### src/rtl/uart_cart_loader.sv
// UART 8N1 receiver and frame parser that turns a cartridge image stream
// into one SRAM write request per payload byte.
module uart_cart_loader #(
    parameter int CLK_DIV       = 217,
    parameter int ACCESS_CYCLES = 4,
    parameter int TIMEOUT       = 1048576
) (
    input  logic        clock,
    input  logic        reset,
    input  logic        uart_rx,
    output logic        prog_active,
    output logic [20:0] prog_address,
    output logic        prog_wr_en,
    output logic [7:0]  prog_wd,
    output logic        prog_done,
    output logic [2:0]  err_flags
);
    localparam int DIV_W = $clog2(CLK_DIV);
    localparam int ACC_W = (ACCESS_CYCLES > 1) ? $clog2(ACCESS_CYCLES) : 1;
    localparam int TO_W  = $clog2(TIMEOUT + 1);

    // ---------------- receiver ----------------
    typedef enum logic [1:0] {RX_IDLE, RX_START, RX_DATA, RX_STOP} rx_state_t;
    rx_state_t        rx_state, rx_next;
    logic             rx_meta, rx_s, rx_prev;
    logic [DIV_W-1:0] rx_cnt;
    logic [2:0]       bit_idx;
    logic [7:0]       rx_shift;
    logic             stop_wait;
    logic             half_tick, bit_tick;
    logic             byte_valid, framing_err;

    assign half_tick   = (rx_cnt == DIV_W'(CLK_DIV / 2 - 1));
    assign bit_tick    = (rx_cnt == DIV_W'(CLK_DIV - 1));
    assign byte_valid  = (rx_state == RX_STOP) && !stop_wait && bit_tick && rx_s;
    assign framing_err = (rx_state == RX_STOP) && !stop_wait && bit_tick && !rx_s;

    always_comb begin
        rx_next = rx_state;
        unique case (rx_state)
            RX_IDLE:  if (rx_prev && !rx_s) rx_next = RX_START;
            RX_START: if (half_tick) rx_next = rx_s ? RX_IDLE : RX_DATA;
            RX_DATA:  if (bit_tick && bit_idx == 3'd7) rx_next = RX_STOP;
            RX_STOP: begin
                // after a bad stop bit, hold off until the line returns high
                if (stop_wait) begin
                    if (rx_s) rx_next = RX_IDLE;
                end else if (bit_tick && rx_s) begin
                    rx_next = RX_IDLE;
                end
            end
            default:  rx_next = RX_IDLE;
        endcase
    end

    always_ff @(posedge clock) begin
        if (reset) begin
            rx_state  <= RX_IDLE;
            rx_meta   <= 1'b1;
            rx_s      <= 1'b1;
            rx_prev   <= 1'b1;
            rx_cnt    <= '0;
            bit_idx   <= '0;
            rx_shift  <= '0;
            stop_wait <= 1'b0;
        end else begin
            rx_state <= rx_next;
            rx_meta  <= uart_rx;
            rx_s     <= rx_meta;
            rx_prev  <= rx_s;
            if (rx_state == RX_IDLE || rx_state != rx_next || bit_tick) rx_cnt <= '0;
            else rx_cnt <= rx_cnt + 1'b1;
            if (rx_state == RX_START) bit_idx <= '0;
            if (rx_state == RX_DATA && bit_tick) begin
                rx_shift <= {rx_s, rx_shift[7:1]};
                bit_idx  <= bit_idx + 1'b1;
            end
            if (rx_state != RX_STOP) stop_wait <= 1'b0;
            else if (framing_err)    stop_wait <= 1'b1;
        end
    end

    // ---------------- frame parser and write engine ----------------
    typedef enum logic [3:0] {
        S_SYNC, S_ADR2, S_ADR1, S_ADR0, S_LEN2, S_LEN1, S_LEN0, S_DATA, S_DONE
    } state_t;
    state_t           state, state_next;
    logic [20:0]      addr;
    logic [23:0]      remaining;
    logic [ACC_W-1:0] acc_cnt;
    logic             gap, buf_full;
    logic [7:0]       buf_data;
    logic [TO_W-1:0]  idle_cnt;
    logic             timeout, byte_in, wr_last, busy;
    logic [1:0]       inflight;
    logic             take, launch_direct, launch_buf, to_buf, overrun;

    assign timeout  = (state != S_SYNC) && (idle_cnt == TO_W'(TIMEOUT - 1));
    assign byte_in  = byte_valid && !timeout;
    assign wr_last  = prog_wr_en && (acc_cnt == ACC_W'(ACCESS_CYCLES - 1));
    assign busy     = prog_wr_en || gap;
    // writes accepted but not yet retired; remaining is only decremented on retire
    assign inflight = {1'b0, prog_wr_en} + {1'b0, buf_full};
    assign take     = byte_in && (state == S_DATA) && (remaining > {22'd0, inflight});

    assign launch_buf    = gap && buf_full && !timeout && (state == S_DATA);
    assign launch_direct = take && !busy;
    assign to_buf        = take && busy && (!buf_full || launch_buf);
    assign overrun       = take && busy && buf_full && !launch_buf;

    assign prog_done   = (state == S_DONE);
    assign prog_active = ((state != S_SYNC) && (state != S_DONE)) || prog_wr_en;

    always_comb begin
        state_next = state;
        if (timeout) begin
            state_next = S_SYNC;
        end else begin
            unique case (state)
                S_SYNC: if (byte_in && rx_shift == 8'hA5) state_next = S_ADR2;
                S_ADR2: if (byte_in) state_next = S_ADR1;
                S_ADR1: if (byte_in) state_next = S_ADR0;
                S_ADR0: if (byte_in) state_next = S_LEN2;
                S_LEN2: if (byte_in) state_next = S_LEN1;
                S_LEN1: if (byte_in) state_next = S_LEN0;
                S_LEN0: if (byte_in)
                    state_next = ({remaining[15:0], rx_shift} == 24'd0) ? S_DONE : S_DATA;
                S_DATA: if (wr_last && remaining == 24'd1) state_next = S_DONE;
                S_DONE: state_next = S_SYNC;
                default: state_next = S_SYNC;
            endcase
        end
    end

    always_ff @(posedge clock) begin
        if (reset) begin
            state        <= S_SYNC;
            addr         <= '0;
            remaining    <= '0;
            prog_address <= '0;
            prog_wd      <= '0;
            prog_wr_en   <= 1'b0;
            acc_cnt      <= '0;
            gap          <= 1'b0;
            buf_full     <= 1'b0;
            buf_data     <= '0;
            idle_cnt     <= '0;
            err_flags    <= '0;
        end else begin
            state <= state_next;
            if (state == S_SYNC || byte_valid) idle_cnt <= '0;
            else idle_cnt <= idle_cnt + 1'b1;

            if (byte_in) begin
                case (state)
                    S_ADR2, S_ADR1, S_ADR0: addr <= {addr[12:0], rx_shift};
                    S_LEN2, S_LEN1, S_LEN0: remaining <= {remaining[15:0], rx_shift};
                    default: ;
                endcase
            end
            if (wr_last && state == S_DATA) begin
                addr      <= addr + 1'b1;
                remaining <= remaining - 1'b1;
            end

            if (launch_direct || launch_buf) begin
                prog_wr_en   <= 1'b1;
                acc_cnt      <= '0;
                gap          <= 1'b0;
                prog_address <= addr;
                prog_wd      <= launch_buf ? buf_data : rx_shift;
            end else if (wr_last) begin
                prog_wr_en <= 1'b0;
                gap        <= 1'b1;
            end else begin
                if (prog_wr_en) acc_cnt <= acc_cnt + 1'b1;
                gap <= 1'b0;
            end

            if (timeout) begin
                buf_full <= 1'b0;
            end else if (to_buf) begin
                buf_full <= 1'b1;
                buf_data <= rx_shift;
            end else if (launch_buf) begin
                buf_full <= 1'b0;
            end

            if (overrun)     err_flags[2] <= 1'b1;
            if (timeout)     err_flags[1] <= 1'b1;
            if (framing_err) err_flags[0] <= 1'b1;
        end
    end
endmodule

### config.mk
export PLATFORM = ihp-sg13g2
export DESIGN_NAME = uart_cart_loader
export DESIGN_NICKNAME = d
export VERILOG_FILES = /design/src/rtl/uart_cart_loader.sv
export SDC_FILE = /design/constraint.sdc
export NUM_CORES = 1
export LEC_CHECK = 0
export ABC_AREA = 1
export BUFFER_PORTS_ARGS = -buffer_cell sg13g2_buf_2
export CAP_MARGIN = 30
export CORE_ASPECT_RATIO = 0.8
export CORE_MARGIN = 17
export CORE_UTILIZATION = 45
export CTS_CLUSTER_SIZE = 4
export DETAILED_ROUTE_END_ITERATION = 8
export SETUP_SLACK_MARGIN = 0.2
export SYNTH_ARGS = -nofsm -noshare
export SYNTH_HDL_FRONTEND = slang
export SYNTH_SLANG_ARGS = --single-unit
### constraint.sdc
create_clock -name clock -period 2.5 [get_ports clock]
set_input_delay 0.125 -clock clock [delete_from_list [all_inputs] [get_ports clock]]
set_output_delay 0.125 -clock clock [all_outputs]
set_load 0.005 [all_outputs]
### Word-level counts from Yosys, hierarchy flattened

Index checks and enable logic that the tools add are counted.

| cells by class | value |
|---|---|
| add/subtract/negate cells | 7 |
| order comparisons | 1 |
| equal/unequal tests | 29 |
| multiplexer cells | 32 |
| bitwise operators | 2 |
| reduce and logical (&&, ||, !) cells | 60 |

Operator list:

| operator | count |
|---|---|
| $mux 24 | 3 |
| $mux 21 | 3 |
| $add 21x1->21 const B | 2 |
| $mux 4 | 9 |
| $pmux 4 s8 | 1 |
| $logic_and 1x1->1 | 25 |
| $eq 24x1->1 const B | 1 |
| $gt 24x2->1 | 1 |
| $logic_not 24->1 | 1 |
| $sub 24x1->24 const B | 1 |
| $eq 21x20->1 const B | 1 |
| $ne 2x2->1 const B | 9 |
| $eq 4x3->1 const B | 4 |
| $eq 8x8->1 const B | 2 |
| $mux 2 | 7 |
| $reduce_bool 2->1 | 6 |
| $reduce_or 2->1 | 5 |
| $add 8x1->8 const B | 1 |
| $eq 4x2->1 const B | 2 |
| $eq 8x7->1 const B | 1 |
| $mux 8 | 1 |
| $pmux 2 s4 | 1 |
| $reduce_and 2->1 | 4 |
| $reduce_and 8->1 | 1 |
| 19 further kinds | 39 |

| storage, ports and cells | value |
|---|---|
| register bits | 140 |
| input port bits | 3 |
| logic and storage cells | 153 |

### Longest topological paths before layout

| depth | value |
|---|---|
| depth after elaboration | 10 |
| depth in mapped cells | 24 |
| depth with buffers taken out | 23 |

### Worst setup path before layout

Ideal clock, no wire load.

| timing | value |
|---|---|
| path kind | register -> register |
| start | reg idle_cnt[0] |
| end | reg remaining[22] |
| arrival time | 2014 ps |
| data required time | 2375 ps |
| setup slack | 361 ps |
| stages on the path, launching flop included | 19 |
| path buffers | 4 |
| cell sequence | dfrbpq_1 > nand2_2 > nor3_2 > nand4_1 > nor3_2 > nand4_1 > nor3_2 > nand4_1 > nor3_2 > nand4_1 > buf_4 > nand3_1 > buf_4 > nand2_2 > buf_8 > inv_16 > buf_16 > nand2_2 > a21oi_2 |

| between the ends | value |
|---|---|
| longest elaborated chain between the ends | 6 |

Ends and longest elaborated chain:

| element | line | text |
|---|---|---|
| start, declared | 93 | `logic [TO_W-1:0] idle_cnt;` |
| start signal, assigned | 152 | `else idle_cnt <= idle_cnt + 1'b1;` |
| $eq 21x20->1 | 98 | `assign timeout = (state != S_SYNC) && (idle_cnt == TO_W'(TIMEOUT - 1));` |
| $logic_and 1x1->1 | 98 |  |
| $logic_not 1->1 | 99 | `assign byte_in = byte_valid && !timeout;` |
| $logic_and 1x1->1 | 99 |  |
| $reduce_bool 2->1 (no source line) | - |  |
| $reduce_and 2->1 (no source line) | - |  |
| end signal, assigned | 157 | `S_LEN2, S_LEN1, S_LEN0: remaining <= {remaining[15:0], rx_shift};` |
| end signal, assigned | 163 | `remaining <= remaining - 1'b1;` |
| end, declared | 89 | `logic [23:0] remaining;` |

Every way passes these cells.
A chain may end at the register's enable or synchronous reset.

### Worst setup path after layout

| timing | value |
|---|---|
| start | reg idle_cnt[0] |
| end | reg idle_cnt[8] |

| between the ends | value |
|---|---|
| longest elaborated chain between the ends | 1 |

Ends and longest elaborated chain:

| element | line |
|---|---|
| $add 21x1->21 | 152 |

Every way passes these cells.

==> flow_summary.json <==
{
  "cap_violations": 0,
  "grt_setup_unrepaired": "true",
  "endpoint_kind": "flip-flop",
  "dp_hpwl_mm": 18.77,
  "core-area_mm2": 0.03087,
  "ioPinCount": 38,
  "slew_headroom": 0.8780,
  "diodes": 0,
  "cts_buffers": 49,
  "die_y_um": 193.8,
  "skew_ps": 8.395,
  "cp.required_ps": 2730,
  "ys_warn_count": 1,
  "mostFrequentLayoutCells": "nor2_1 (190), inv_1 (158), nand2_1 (141)",
  "finalCritPeriodShare": 0.8932,
  "drv_fanout": 1,
  "ys_ff_latch": 140,
  "ant_nets": 0,
  "wl_per_cell_um": 18.92,
  "syn-cell-area_mm2": 0.01436,
  "syn-instance-count": 1034,
  "final_nets": 1358,
  "start_kind": "flip-flop",
  "yosysUniqueCellTypes": 33,
  "syn_avg_cell_area_um2": 13.89,
  "synth_area_leaders": "dfrbpq_1 (48%), nor2_1 (9.9%), nand2_1 (7.5%), inv_1 (5.6%), a21oi_1 (4.9%)",
  "antenna_found_initial": 0,
  "synth_top_area_frac": 0.4776,
  "p_leak_uw": 0.8940,
  "worst_pin_slew_ps": 305.8,
  "instances_no_fill": 1365,
  "place_ws_ps": -27.11,
  "routed_wl_mm": 25.82,
  "drc": 0,
  "power.density_mw_per_mm2": 323.9,
  "insertion_delay_ps": 370,
  "num_rows": 41,
  "area.growth.synth_to_final_pct": 25.41,
  "root_buffer": "buf_8",
  "cts_max_path_buffers": 3,
  "setup-violations-final": 0,
  "htree_levels": 5,
  "yosys.area.top_type": "dfrbpq_1",
  "grt_usage": 0.07454,
  "tap_cells": 0,
  "arrival_ps": 2460,
  "fmax_ghz": 0.4478,
  "cts_tree": "done",
  "timing.final.hold_violations": 0,
  "final_common_cell": "nor2_1",
  "critPathMaxFanout": 3,
  "grt_max_degree": 17,
  "maxSlewViolCount": 0,
  "initial_utilization": 0.4651,
  "violations": "max-fanout violations",
  "cts.sinks": 140,
  "vias": 7009,
  "port_buffers": 37,
  "hold_ws_ps": 265.5,
  "gp_congestion": 0.4395,
  "drive_gt1_frac": 0.1304,
  "setup_ws_ps": 267.1,
  "critPathKind": "flip-flop to flip-flop",
  "yosysSeqAreaShare": 0.4776,
  "placed_cells": 1237,
  "finalSetupTns_ps": 0,
  "grt_pass1_wl_mm": 40.57,
  "peakVddDrop_v": 0.007273,
  "grt_pass1_vias": 7030,
  "ys.flop_type": "dfrbpq_1",
  "via_per_inst": 5.135,
  "drt_first_pass_iters": 5,
  "post-route-min-period_ps": 2233,
  "dieArea_mm2": 0.04529,
  "grt-ovfl-total": 0,
  "drt_iter0_markers": 348,
  "hold_path.class": "flip-flop to flip-flop",
  "path_clk_slew_ps": 30,
  "die_w_um": 233.7,
  "status": "finished, violations left"
}
-- worst paths after layout --
path | start | to | slack (ps) | depth (start not counted)
hold / removal | rx_meta | rx_s | 270 | 1
setup reg to reg | idle_cnt[0] | idle_cnt[8] | 270 | 27
hold reg to reg | rx_meta | rx_s | 270 | 1
setup / recovery | idle_cnt[0] | idle_cnt[8] | 270 | 27
-- where the power goes --
group | internal, uW | total [uW] | switching (uW)
logic | 11.3 | 62.0 | 50.6
registers | 3030 | 3040 | 1.29
clock network | 1910 | 2730 | 826
total | 4950 | 5830 | 878
-- metrics by stage --
stage | util | power (uW) | cell area [um^2]
after global placement | 0.5043 | 3116 | 15570
final | 0.5833 | 5832 | 18010
after detailed placement | 0.5043 | 3116 | 15570
after global routing | 0.5833 | 5980 | 18010
after floorplan | - | 3106 | 15370
after CTS | 0.5589 | 5855 | 17250
-- cells in the mapped netlist, types with 2 or more instances --
cell      number
a21oi_2        4
nor3_2        10
nand2_2       13
a21oi_1       78
inv_4          2
nand3b_1       2
nand2b_2       2
nand2_1      149
nand3_1       57
and3_1         2
buf_1         23
buf_8         12
dfrbpq_1     140
o21ai_1       50
nor2_1       196
nand4_1        9
buf_4          7
nor2_2         9
a21o_1         2
nor2b_1       24
a22oi_1       11
buf_16         3
nand2b_1       7
inv_2          2
inv_1        147
nor3_1        50
buf_2          6
xnor2_1        4
nor4_1         9
-- registers in the layout, indices dropped and copies added (netlist names) --
signal / cells
remaining: 24
rx_state: 2
rx_shift: 8
prog_address: 21
buf_full: 1
stop_wait: 1
rx_meta: 1
gap: 1
rx_prev: 1
rx_s: 1
bit_idx: 3
state: 4
prog_wr_en: 1
idle_cnt: 21
acc_cnt: 2
rx_cnt: 8
addr: 21
prog_wd: 8
buf_data: 8
err_flags: 3
-- critical path: stages, from the launching register on --
cell      delay [ps]
dfrbpq_2         190
nand2_2           60
nor3_2            90
nand4_1          100
buf_2            110
buf_1             70
buf_1             60
buf_1             60
buf_1             70
buf_1             70
buf_1             70
buf_1             60
buf_1             60
buf_1             70
buf_1             60
buf_1             70
buf_1             60
buf_1             60
buf_1             60
buf_1             70
buf_1             70
buf_1             60
buf_1             60
buf_1             80
buf_1             90
nor2_1            80
nor2_1            50
nor3_1            90
-- per-layer routing --
layer   wire, um  GRT usage  part of all wire
Metal2     13660     0.1735              0.53
Metal3     11580     0.1295              0.45
Metal4       579          0             0.022
Metal5         0          0                 0
-- logic make-up (layout without fill, tap and decap cells) --
kind of cell	after synthesis	after routing	share of synthesized area
other cells	1	140	0.0005054
xor+xnor	5	5	0.005054
compound gates	145	145	0.09500
flops	140	140	0.4776
simple gates	540	540	0.3095
buf+inv	203	395	0.1123
-- area by class of cell --
class                           instances  area, um^2
Inverter                              152       872.7
Fill cell                            1750       12860
Sequential cell                       140        6862
Timing Repair Buffer                  182        1738
Multi-Input combinational cell        690        5949
Clock inverter                         12       65.32
Clock buffer                           49        1504
Tie cell                              140        1016
-- timing repair --
item,in CTS,in global routing
gates resized for setup,12,58
setup buffers,7,58
pin swaps,6,17
hold buffers,2,0
setup endpoints to repair,85,86
endpoints found under the hold margin,4,0
(Power assumes the default switching activity.)
